[src/rtl/axis_skid_fifo.sv]
// AXI-Stream style FIFO with a registered output stage; DEPTH entries total including the output register.
// Latency: one cycle from accept into an empty block to m_valid; one beat per cycle when streaming.
// Backpressure: s_ready is registered (level != DEPTH), so it has no combinational path from m_ready or s_valid.
//
// Ports:
//   clk, rst_n            - rising-edge clock, asynchronous active-low reset
//   flush                 - synchronous discard of all stored beats (beats offered on the same edge are dropped)
//   s_valid/s_ready/s_data/s_last - upstream beat interface
//   m_valid/m_ready/m_data/m_last - downstream beat interface, driven straight from flops
//   level, almost_full    - occupancy (0..DEPTH) and level >= AFULL_LEVEL, both registered
module axis_skid_fifo #(
  parameter int DATA_WIDTH  = 64,
  parameter int DEPTH       = 4,
  parameter int AFULL_LEVEL = DEPTH - 1
) (
  input  logic                    clk,
  input  logic                    rst_n,
  input  logic                    flush,
  input  logic                    s_valid,
  output logic                    s_ready,
  input  logic [DATA_WIDTH-1:0]   s_data,
  input  logic                    s_last,
  output logic                    m_valid,
  input  logic                    m_ready,
  output logic [DATA_WIDTH-1:0]   m_data,
  output logic                    m_last,
  output logic [$clog2(DEPTH):0]  level,
  output logic                    almost_full
);

  localparam int LW = $clog2(DEPTH) + 1;
  localparam int PW = $clog2(DEPTH);

  typedef struct packed {
    logic                  last;
    logic [DATA_WIDTH-1:0] data;
  } beat_t;

  // Ring buffer holding beats behind the output register. Only DEPTH-1 slots
  // are ever occupied, but a power-of-two ring keeps pointer wrap free.
  beat_t           mem_q [DEPTH];
  logic [PW-1:0]   wptr_q, wptr_d;
  logic [PW-1:0]   rptr_q, rptr_d;
  logic [LW-1:0]   level_q, level_d;
  logic            m_valid_q, m_valid_d;
  beat_t           m_beat_q, m_beat_d;
  logic            s_ready_q, s_ready_d;
  logic            afull_q, afull_d;

  logic            push, pop, mem_we, mem_empty;
  logic [LW-1:0]   mem_cnt;

  always_comb begin
    push      = s_valid && s_ready_q;
    pop       = m_valid_q && m_ready;
    // Beats in the ring = total occupancy minus the one in the output register.
    mem_cnt   = level_q - LW'(m_valid_q);
    mem_empty = (mem_cnt == '0);

    wptr_d    = wptr_q;
    rptr_d    = rptr_q;
    level_d   = level_q;
    m_valid_d = m_valid_q;
    m_beat_d  = m_beat_q;
    mem_we    = 1'b0;

    if (flush) begin
      // Flush wins over any same-edge accept or pop; m_data/m_last keep their value.
      level_d   = '0;
      m_valid_d = 1'b0;
      wptr_d    = '0;
      rptr_d    = '0;
    end else begin
      level_d = level_q + LW'(push) - LW'(pop);
      if (!m_valid_q || m_ready) begin
        // Output register is free this edge: refill from the ring head, or
        // bypass the incoming beat straight in when the ring is empty.
        if (!mem_empty) begin
          m_beat_d  = mem_q[rptr_q];
          rptr_d    = rptr_q + PW'(1);
          m_valid_d = 1'b1;
          mem_we    = push;
        end else if (push) begin
          m_beat_d  = '{last: s_last, data: s_data};
          m_valid_d = 1'b1;
        end else begin
          m_valid_d = 1'b0;
        end
      end else begin
        mem_we = push;
      end
    end

    if (mem_we) wptr_d = wptr_q + PW'(1);

    s_ready_d = (level_d != LW'(DEPTH));
    afull_d   = (level_d >= LW'(AFULL_LEVEL));
  end

  always_ff @(posedge clk or negedge rst_n) begin
    if (!rst_n) begin
      wptr_q    <= '0;
      rptr_q    <= '0;
      level_q   <= '0;
      m_valid_q <= 1'b0;
      m_beat_q  <= '0;
      // Held low through reset so nothing is accepted before the first edge after release.
      s_ready_q <= 1'b0;
      afull_q   <= 1'b0;
    end else begin
      wptr_q    <= wptr_d;
      rptr_q    <= rptr_d;
      level_q   <= level_d;
      m_valid_q <= m_valid_d;
      m_beat_q  <= m_beat_d;
      s_ready_q <= s_ready_d;
      afull_q   <= afull_d;
    end
  end

  // Storage array carries no reset; occupancy is tracked by level/pointers.
  always_ff @(posedge clk) begin
    if (mem_we) mem_q[wptr_q] <= '{last: s_last, data: s_data};
  end

  assign s_ready     = s_ready_q;
  assign m_valid     = m_valid_q;
  assign m_data      = m_beat_q.data;
  assign m_last      = m_beat_q.last;
  assign level       = level_q;
  assign almost_full = afull_q;

endmodule

[config.mk]
export PLATFORM = ihp-sg13g2
export DESIGN_NAME = axis_skid_fifo
export DESIGN_NICKNAME = d
export VERILOG_FILES = /design/src/rtl/axis_skid_fifo.sv
export SDC_FILE = /design/constraint.sdc
export NUM_CORES = 1
export LEC_CHECK = 0
export CAP_MARGIN = 15
export CELL_PAD_IN_SITES_DETAIL_PLACEMENT = 1
export CELL_PAD_IN_SITES_GLOBAL_PLACEMENT = 2
export CORE_MARGIN = 25
export CORE_UTILIZATION = 47
export CTS_CLUSTER_DIAMETER = 200
export DETAILED_ROUTE_END_ITERATION = 10
export DONT_BUFFER_PORTS = 1
export GPL_TIMING_DRIVEN = 0
export PLACE_DENSITY_LB_ADDON = 0.2
export SLEW_MARGIN = 20
export SYNTH_ARGS = -nofsm -noshare
export SYNTH_HDL_FRONTEND = slang
export SYNTH_SLANG_ARGS = --single-unit
[constraint.sdc]
create_clock -name clk -period 3.5 [get_ports clk]
set_clock_uncertainty 0.15 [all_clocks]
set_input_delay 0.525 -clock clk [delete_from_list [all_inputs] [get_ports clk]]
set_output_delay 0.525 -clock clk [all_outputs]
set_load 0.1 [all_outputs]
Word-level counts from Yosys, hierarchy flattened
Memories as Yosys holds them, arrays and structs flattened.
Index checks and enable logic that the tools add are counted.
- register bits: 75
- bits in writable memories: 260
- input bits: 70
- output and inout bits: 71
- logic and storage cells: 45
- memories: 1
- add/sub/neg operators: 5
- $lt $le $gt $ge: 1
- equality and inequality tests: 3
- multiplexer cells: 17
- bitwise operators: 1
- reduce and logical (&&, ||, !) cells: 9
- memory list (memory ; words ; width ; read ports ; clocked after Yosys merged registers in ; write ports ; line ; source):
    mem_q ; 4 ; 65 ; 1 ; 0 ; 1 ; 41 ; beat_t mem_q [DEPTH];
- operator list (cell ; count):
    $mux W65 ; 2
    $mux W2 ; 5
    $mux W1 ; 9
    $sub A3 B1 Y3 ; 2
    $add A2 B1 Y2 const B ; 2
    $ne A2 B2 Y1 const B ; 2
    $reduce_bool A2 Y1 ; 2
    $add A3 B1 Y3 ; 1
    $ge A3 B2 Y1 const B ; 1
    $logic_not A3 Y1 ; 1
    $mux W3 ; 1
    $ne A3 B3 Y1 const B ; 1
    $reduce_and A3 Y1 ; 1
    $logic_and A1 B1 Y1 ; 2
    $reduce_and A2 Y1 ; 1
    $logic_not A1 Y1 ; 1
    $logic_or A1 B1 Y1 ; 1
    $not A1 Y1 ; 1

Longest topological paths before layout
Gate-level depths: netlist of run 1.
- depth in word-level cells: 7
- gate-level depth with buffers: 10
- depth with buffers taken out: 4

Worst setup path after synthesis of run 1
No wires, ideal clock.
- path kind: register -> register
- start point: register level_q[0] (netlist: level[0])
- end point: memory mem_q[0][10] in the netlist's numbering
- arrival: 1.409 ns
- setup slack: 1.815 ns
- cell stages (with the launch flop): 11
- period minus slack after synthesis: 1.685 ns
- cell sequence: dfrbpq_1 buf_16 nand3_1 or2_1 buf_4 buf_16 and3_2 buf_4 buf_16 buf_16 o21ai_1
- cells in the longest elaborated chain, start to end: 7
- ends and longest elaborated chain (what ; line ; source):
    start: declaration ; 44 ; logic [LW-1:0] level_q, level_d;
    start signal: assignment ; 113 ; level_q <= level_d;
    $sub A3 B1 Y3 ; 57 ; mem_cnt = level_q - LW'(m_valid_q);
    $logic_not A3 Y1 ; 58 ; mem_empty = (mem_cnt == '0);
    $mux W1 ; 78 ; if (!mem_empty) begin
    $mux W1 ; 75 ; if (!m_valid_q || m_ready) begin
    $mux W1 ; 67 ; if (flush) begin
    $mux W1 ; 123 ; if (mem_we) mem_q[wptr_q] <= '{last: s_last, data: s_data};
    $mux W1 (implied by the code) ; 123 ;
    end: declaration ; 41 ;
No other way between the ends.

Worst setup path after layout of run 1
- start point: register level_q[1] (netlist: level[1])
- end point: memory mem_q[2][22] in the netlist's numbering
The elaborated chain is that of the path after synthesis.

==> results.json, run 1 <==
{
  "dieArea_um2": 95600,
  "yosysSeqAreaShare_pct": 52.0,
  "rr_worst_depth": 14,
  "end_kind": "flop",
  "whs_ns": 0.147,
  "cts_tree": "done",
  "post-place-ws_ns": 0.361,
  "place_congestion": 0.486,
  "finalHoldViolCount": 0,
  "start_util_pct": 47.5,
  "totalWireLength_um": 86100,
  "period_needed_ns": 3.16,
  "period_share_pct": 90.3,
  "worst_hold_path_type": "primary input to asynchronous set/reset pin",
  "cellPowerDensity_nw_per_um2": 419,
  "finalSetupViolations": 0,
  "overflow": 0,
  "fmax_mhz": 316,
  "rows": 68,
  "syn_area_per_cell_um2": 18.3,
  "die_w_um": 309,
  "max_slew.worst_pin.slew_ns": 0.609,
  "worst_path_max_delay_cell": "dfrbpq_1",
  "nets": 2266,
  "cp_data_arrival_time_ns": 3.21,
  "grt_use_total_pct": 11.6,
  "chipHeight_um": 309,
  "antennaDiodeCount": 0,
  "synth_seq_cells": 335,
  "cp.required_ns": 3.55,
  "leakagePower_nw": 1880,
  "grt_pass1_wl_um": 125000,
  "setup_slack_ns": 0.340,
  "postCtsSetupBuffers": 0,
  "reg2reg_from": "level[1]",
  "io_buffers": 0,
  "setup_tns_ns": 0,
  "yosys_warnings": 1,
  "wl_metal3_um": 38700,
  "slew_violations": 0,
  "avgViaCountPerCell": 6.62,
  "grt_setup_unrepaired": "no",
  "crit_buf_inv": 10,
  "synth_top_area_share_pct": 52.0,
  "hpwl_um": 65400,
  "wl_metal2_um": 44400,
  "firstDrtPassIters": 5,
  "synth_common_cells": "inv_1, dfrbpq_1, o21ai_1",
  "route.metal4.wl_um": 3020,
  "antenna_found_initial": 0,
  "yosysMostFrequentCell": "inv_1",
  "crit_top_cell": "buf_1",
  "grt_max_degree": 76,
  "drv_fanout": 0,
  "max_slew_margin_pct": 75.7,
  "worstSetupStartpointType": "flop",
  "area_growth_pct": 17.2,
  "numCtsBuffers": 51,
  "synth_area_leaders": "dfrbpq_1, o21ai_1, mux4_1",
  "nWellTaps": 0,
  "clock-root-buffer": "buf_8",
  "io_pins": 141,
  "ctsResizeCount": 0,
  "outcome": "finished clean",
  "cp_top_family": "buffers and inverters",
  "ant_nets": 0,
  "drt_iter0_drc": 945,
  "drive_gt1_share_pct": 7.77,
  "drc": 0,
  "slowest_delay_ns": 0.47,
  "clk_latency_ns": 0.33,
  "clk_pin_slew_ns": 0.03,
  "synthCells": 1724,
  "cts_sinks": 335,
  "vias": 14600,
  "yosys_most_used_dff": "dfrbpq_1",
  "critPathLaunch": "level[1]",
  "hold_buffers": 0,
  "design.core.area_um2": 66400,
  "synth.cell_area_um2": 31600,
  "htreeDepth": 3,
  "cp_max_fo": 8,
  "highest_layer": "Metal5",
  "crit_chain": "buf_8 > buf_1 > or2_1 > or2_1 > buf_4 > buf_16 > buf_1 > and3_2 > buf_4 > buf_16 > buf_1 > buf_16 > buf_1 > o21ai_1",
  "clockBufferDepth": 3,
  "crit_type": "flop to flop",
  "crit_cells": 14,
  "maxCapViolCount": 0,
  "yosysUniqueCellTypes": 34,
  "peakVddDrop_mv": 6.07,
  "drt-wirelength-per-cell_um": 39.1,
  "grt_pass1_vias": 15400,
  "yosysTopAreaCell": "dfrbpq_1"
}
area by class of cell:
class	count	area, um2
clock inverter	1	5.44
fill	4215	29400
sequential	335	16400
timing repair buffer	160	1160
tie	260	1890
inverter	355	1930
buffer	175	2640
clock buffer	57	2390
multi-input combinational	858	10600
sequential cells by signal, summed over array words and instances (netlist names):
| register | count |
|---|---|
| mem_q | 260 |
| m_data | 64 |
| level | 3 |
| rptr_q | 2 |
| wptr_q | 2 |
| almost_full | 1 |
| m_last | 1 |
| m_valid | 1 |
| s_ready | 1 |
logic make-up after synthesis:
| kind of cell | count (synthesis) | share of synthesized area, % |
|---|---|---|
| and+or+nand+nor | 383 | 12.1 |
| muxes | 107 | 10.3 |
| xor gates and xnor gates | 5 | 0.230 |
| AOI/OAI and AO/OA | 363 | 10.9 |
| buffers and inverters | 530 | 14.5 |
| DFF | 335 | 52.0 |
| other | 1 | 0.0230 |
routing by layer:
metal   GRT usage, %  vias to the layer above
Metal5       0.00723                        -
Metal2          28.5                     7139
Metal1             -                     7005
Metal4         0.257                        3
Metal3          18.8                      413
worst paths after layout:
check / endpoint / slack [ns]
setup reg to reg: mem_q[2][22] / 0.34
max in group asynchronous: m_data[29] / 3.00
min in group clk: mem_q[3][42] / 0.15
hold reg to reg: mem_q[3][42] / 0.15
hold / removal: m_data[58] / 0.15
setup / recovery: mem_q[2][22] / 0.34
power by group:
group	internal [mW]	switching, mW
Combinational	1.60	1.54
Clock	2.17	1.19
Sequential	7.22	1.79
placed cells by master (no fill, tap or decap), drive strengths merged:
cell	instances
a221oi	3
inv	356
buf	392
xor2	1
nand2	4
mux4	65
nor2	64
a22oi	65
nor3	69
nor2b	3
nand3	3
nand4	221
and3	7
nor4	2
a21o	2
tiehi	260
a21oi	7
xnor2	4
and4	1
or2	4
or3	1
mux2	42
and2	2
nand2b	2
o21ai	286
dfrbpq	335
per-stage QoR:
| step | util, % | instance area (um2) | total power [mW] | cells |
|---|---|---|---|---|
| 6_report | 55.7 | 37000 | 15.5 | 2201 |
| 5_1_grt | 55.7 | 37000 | 16.0 | 2201 |
| 4_1_cts | 55.7 | 37000 | 15.5 | 2201 |
| 3_5_place_dp | 52.1 | 34600 | 12.2 | 2143 |
| 3_3_place_gp | 50.4 | 33400 | 11.9 | 1983 |
| 2_1_floorplan | - | 33400 | 11.1 | 1983 |
(Power assumes the default switching activity.)
==> run 2, diff against run 1 <==
--- a/config.mk
+++ b/config.mk
@@ -5,11 +5,9 @@
 export SDC_FILE = /design/constraint.sdc
 export NUM_CORES = 1
 export LEC_CHECK = 0
-export CAP_MARGIN = 15
-export CELL_PAD_IN_SITES_DETAIL_PLACEMENT = 1
-export CELL_PAD_IN_SITES_GLOBAL_PLACEMENT = 2
+export CAP_MARGIN = 20
 export CORE_MARGIN = 25
-export CORE_UTILIZATION = 47
+export CORE_UTILIZATION = 60
 export CTS_CLUSTER_DIAMETER = 200
 export DETAILED_ROUTE_END_ITERATION = 10
 export DONT_BUFFER_PORTS = 1
==> run 2 against run 1 <==
Net effect: clock-buffer cell count unchanged; largest power group unchanged; highest routed layer unchanged; via count increased by 3.3%; critical path depth unchanged; core utilization increased by 16 points; worst hold slack improved by 0.0014 ns; register-to-register slack improved by 0.08 ns; power decreased by 0.49%.
==> results.json, run 2 (synthesis gave the netlist of run 1 again) <==
{
  "drt_iter0_drc": 1259,
  "ctsResizeCount": 0,
  "hpwl_um": 59300,
  "cp_max_fo": 8,
  "placed_cells_incl_taps": 2143,
  "mostFrequentLayoutCells": "inv_1, dfrbpq_1, o21ai_1",
  "io_pins": 141,
  "drv_fanout": 0,
  "final_common_cell": "inv_1",
  "power.total_mw": 15.4,
  "grt_use_total_pct": 13.0,
  "p_comb_share_pct": 20.2,
  "numCtsBuffers": 51,
  "drc": 0,
  "dpl_cell_area_um2": 34600,
  "whs_ns": 0.148,
  "slew_violations": 0,
  "end_kind": "flop",
  "period_needed_ns": 3.08,
  "avgViaCountPerCell": 6.83,
  "clockBufferDepth": 3,
  "seqCellArea_um2": 16400,
  "io_buffers": 0,
  "drive_gt1_share_pct": 7.77,
  "cts_sinks": 335,
  "finalHoldViolCount": 0,
  "post-place-ws_ns": 0.430,
  "cellPowerDensity_nw_per_um2": 417,
  "worstSetupStartpointType": "flop",
  "vias": 15000,
  "worst_hold_path_type": "primary input to asynchronous set/reset pin",
  "firstDrtPassIters": 5,
  "drt-wirelength-per-cell_um": 35.6,
  "chipHeight_um": 279,
  "final_cells": 2201,
  "dieArea_um2": 78000,
  "crit_type": "flop to flop",
  "period_share_pct": 88.1,
  "multi_input_area_um2": 10600,
  "final_util_pct": 71.4,
  "overflow": 0,
  "die_w_um": 279,
  "start_util_pct": 60.9,
  "area_growth_pct": 17.2,
  "maxCapViolCount": 0,
  "grt_setup_unrepaired": "no",
  "clk_latency_ns": 0.32,
  "antennaDiodeCount": 0,
  "netSwitchingPower_mw": 4.44,
  "sw_frac_of_total_pct": 28.8,
  "cp_data_arrival_time_ns": 3.12,
  "clock-root-buffer": "buf_8",
  "cp.required_ns": 3.54,
  "max_slew.worst_pin.slew_ns": 0.590,
  "rows": 60,
  "peakVddDrop_mv": 8.34,
  "hold_buffers": 0,
  "seqPwrFrac_pct": 58.3,
  "ant_nets": 0,
  "nets": 2266,
  "fmax_mhz": 324,
  "setup_slack_ns": 0.416,
  "grt_pass1_wl_um": 116000,
  "grt_pass1_vias": 14900,
  "cts_tree": "done",
  "htreeDepth": 3,
  "outcome": "finished clean",
  "setup_tns_ns": 0,
  "max_slew_margin_pct": 76.5,
  "clockPowerShare_pct": 21.5,
  "antenna_found_initial": 0,
  "grt_max_degree": 76,
  "fillerInstances": 2280,
  "finalSetupViolations": 0,
  "top_register": "mem_q",
  "clk_pin_slew_ns": 0.03,
  "nWellTaps": 0,
  "largest_reg_flops": 260,
  "leakagePower_nw": 1180,
  "place_congestion": 0.516,
  "p_int_mw": 11.0,
  "totalWireLength_um": 78400,
  "postCtsSetupBuffers": 0,
  "design.core.area_um2": 51800,
  "fin_area_um2": 37000
}
==> run 2: cell counts in the layout (fill, tap and decap cells not counted) <==
No cell type changed its count.
==> run 2: path summary, 6_finish.rpt <==
check / cells after the start / slack [ns] / from / endpoint
max in group asynchronous: 0 / 2.91 / rst_n / m_data[45]
worst min register to register: 2 / 0.15 / mem_q[1][47] / mem_q[1][47]
worst max register to register: 14 / 0.42 / level[1] / mem_q[2][43]
worst max-delay path: 14 / 0.42 / level[1] / mem_q[2][43]
worst min-delay path: 0 / 0.15 / rst_n / m_data[27]
min in group clk: 2 / 0.15 / mem_q[1][47] / mem_q[1][47]
==> run 2: power by group through the flow <==
| stage | logic (mW) | clock network, mW | registers [mW] |
|---|---|---|---|
| 3_5_place_dp | 3.02 | 0 | 9.05 |
| 3_3_place_gp | 2.82 | 0 | 8.98 |
| 4_1_cts | 3.07 | 3.31 | 9.01 |
| 6_report | 3.11 | 3.32 | 9.00 |
| 5_1_grt | 3.35 | 3.45 | 9.12 |
| 2_1_floorplan | 2.31 | 0 | 8.81 |
==> run 2: critical path, stage by stage, from the launching register on <==
cell,delay [ns]
dfrbpq_1,0.47
buf_8,0.18
buf_1,0.15
or2_1,0.12
or2_1,0.08
buf_4,0.11
buf_16,0.08
buf_1,0.21
and3_2,0.20
buf_4,0.11
buf_16,0.08
buf_1,0.45
buf_16,0.20
buf_1,0.25
o21ai_1,0.11
==> run 2: final cells by class <==
cell class	count	share of cell area, %
inverters	355	5.22
tie cells	260	5.10
plain buffers	175	7.13
clock inverters	1	0.0147
multi-input cells	858	28.6
flip-flops and latches	335	44.4
clock buffers	57	6.46
repair buffers	160	3.14
==> run 2: metal layers <==
metal   share of wire, %  wire length (um)  GRT usage, %
Metal3                44             34100          20.2
Metal5              0.57               450             0
Metal2                47             36600          31.8
Metal4               9.2              7210          1.19
==> run 3, diff against run 2 <==
--- a/config.mk
+++ b/config.mk
@@ -7,12 +7,13 @@
 export LEC_CHECK = 0
 export CAP_MARGIN = 20
 export CORE_MARGIN = 25
-export CORE_UTILIZATION = 60
+export CORE_UTILIZATION = 59
 export CTS_CLUSTER_DIAMETER = 200
 export DETAILED_ROUTE_END_ITERATION = 10
 export DONT_BUFFER_PORTS = 1
 export GPL_TIMING_DRIVEN = 0
 export PLACE_DENSITY_LB_ADDON = 0.2
+export SETUP_SLACK_MARGIN = 0.3
 export SLEW_MARGIN = 20
 export SYNTH_ARGS = -nofsm -noshare
 export SYNTH_HDL_FRONTEND = slang
==> run 3 against run 2 <==
Net effect: via count decreased by 1.0%; sequential power about the same; core utilization shrank 0.58 points; largest cell class unchanged; die area rose by 1.4%; critical endpoint is now mem_q[2][40].
==> results.json, run 3 (synthesis gave the netlist of run 1 again) <==
{
  "overflow": 0,
  "io_buffers": 0,
  "fin_area_um2": 37000,
  "cp.required_ns": 3.54,
  "grt_pass1_vias": 14800,
  "clockPowerShare_pct": 21.5,
  "p_int_mw": 11.0,
  "drc": 0,
  "grt_setup_unrepaired": "no",
  "design.core.area_um2": 52300,
  "top_register": "mem_q",
  "clock-root-buffer": "buf_8",
  "route.metal4.wl_um": 6860,
  "cellPowerDensity_nw_per_um2": 417,
  "die_w_um": 281,
  "worstSetupStartpointType": "flop",
  "end_kind": "flop",
  "ant_nets": 0,
  "setup_tns_ns": 0,
  "wl_metal2_um": 36600,
  "grt_use_total_pct": 12.5,
  "grt_pass1_wl_um": 115000,
  "hpwl_um": 59400,
  "chipHeight_um": 281,
  "numCtsBuffers": 51,
  "wl_metal3_um": 34700,
  "cp_max_fo": 8,
  "clk_pin_slew_ns": 0.03,
  "drt-wirelength-per-cell_um": 35.6,
  "crit_type": "flop to flop",
  "totalWireLength_um": 78300,
  "drive_gt1_share_pct": 7.91,
  "nets": 2266,
  "clockBufferDepth": 3,
  "sw_frac_of_total_pct": 28.8,
  "max_slew_margin_pct": 80.2,
  "rows": 60,
  "final_util_pct": 70.8,
  "setup_slack_ns": 0.641,
  "place_congestion": 0.516,
  "maxCapViolCount": 0,
  "p_comb_share_pct": 20.2,
  "holdPathStages": 2,
  "finalHoldViolCount": 0,
  "cp_data_arrival_time_ns": 2.90,
  "postCtsSetupBuffers": 0,
  "largest_reg_flops": 260,
  "area_growth_pct": 17.2,
  "grt_max_degree": 76,
  "post-place-ws_ns": 0.467,
  "drt_iter0_drc": 1191,
  "cts_sinks": 335,
  "max_slew.worst_pin.slew_ns": 0.496,
  "outcome": "finished clean",
  "clk_latency_ns": 0.32,
  "drv_fanout": 0,
  "antennaDiodeCount": 0,
  "start_util_pct": 60.4,
  "nWellTaps": 0,
  "seqPwrFrac_pct": 58.3,
  "worst_hold_path_type": "flop to flop",
  "leakagePower_nw": 1210,
  "rr_worst_depth": 14,
  "final_common_cell": "inv_1",
  "avgViaCountPerCell": 6.76,
  "antenna_found_initial": 0,
  "highest_layer": "Metal5",
  "netSwitchingPower_mw": 4.45,
  "dpl_cell_area_um2": 34600,
  "io_pins": 141,
  "htreeDepth": 3,
  "period_needed_ns": 2.86,
  "period_share_pct": 81.7,
  "mostFrequentLayoutCells": "inv_1, dfrbpq_1, o21ai_1",
  "fmax_mhz": 350,
  "cts_tree": "done",
  "peakVddDrop_mv": 6.39,
  "finalSetupViolations": 0,
  "dieArea_um2": 79100,
  "vias": 14900,
  "slew_violations": 0,
  "firstDrtPassIters": 5
}
==> run 3: changes by cell type in the layout (fill, tap and decap cells not counted) <==
cell and delta:
buf_2 +3, buf_1 -3
==> run 3: critical path, stage by stage (launching register included) <==
cell,delay [ns]
dfrbpq_1,0.47
buf_8,0.18
buf_1,0.17
or2_1,0.13
or2_1,0.11
buf_4,0.12
buf_16,0.07
buf_1,0.21
and3_2,0.20
buf_4,0.11
buf_16,0.08
buf_2,0.25
buf_16,0.15
buf_1,0.23
o21ai_1,0.12
==> run 3: repair_timing <==
action / CTS / global route
hold buffers: 0 / 0
endpoints found under the setup margin: 0 / 8
resized for setup: 0 / 3
==> run 3: final cells by class <==
class | instances | area (um2)
clock inverter | 1 | 5.44
timing repair buffer | 160 | 1170
tie | 260 | 1890
multi-input combinational | 858 | 10600
inverter | 355 | 1930
buffer | 175 | 2640
fill | 2312 | 15300
sequential | 335 | 16400
clock buffer | 57 | 2390
==> run 3: through the flow <==
step / total power [mW] / cells / hold slack [ns]
floorplan: 11.1 / 1983 / 0.126
global placement: 11.8 / 1983 / 0.135
detailed placement: 12.1 / 2143 / 0.140
CTS: 15.4 / 2201 / 0.150
global route: 15.9 / 2201 / 0.142
finish: 15.4 / 2201 / 0.151
==> run 3: power groups by stage <==
stage | registers (mW) | clock network (mW) | logic (mW)
after floorplan | 8.81 | 0 | 2.31
after global placement | 8.99 | 0 | 2.82
after detailed placement | 9.04 | 0 | 3.03
after CTS | 9.01 | 3.31 | 3.07
after global routing | 9.11 | 3.44 | 3.35
final | 9.00 | 3.32 | 3.11
==> run 3: per-layer routing <==
layer / track usage (%) / up-vias
Metal5: 0 / -
Metal4: 1.53 / 28
Metal3: 19.8 / 899
Metal2: 30.0 / 6959
Metal1: - / 6998
==> run 3: final timing paths <==
kind	from	to	slack, ns
max	level[1]	mem_q[2][40]	0.64
min	mem_q[0][1]	mem_q[0][1]	0.15
max reg2reg	level[1]	mem_q[2][40]	0.64
min reg2reg	mem_q[0][1]	mem_q[0][1]	0.15
max in group asynchronous	rst_n	m_data[38]	2.91
min in group asynchronous	rst_n	m_data[25]	0.16
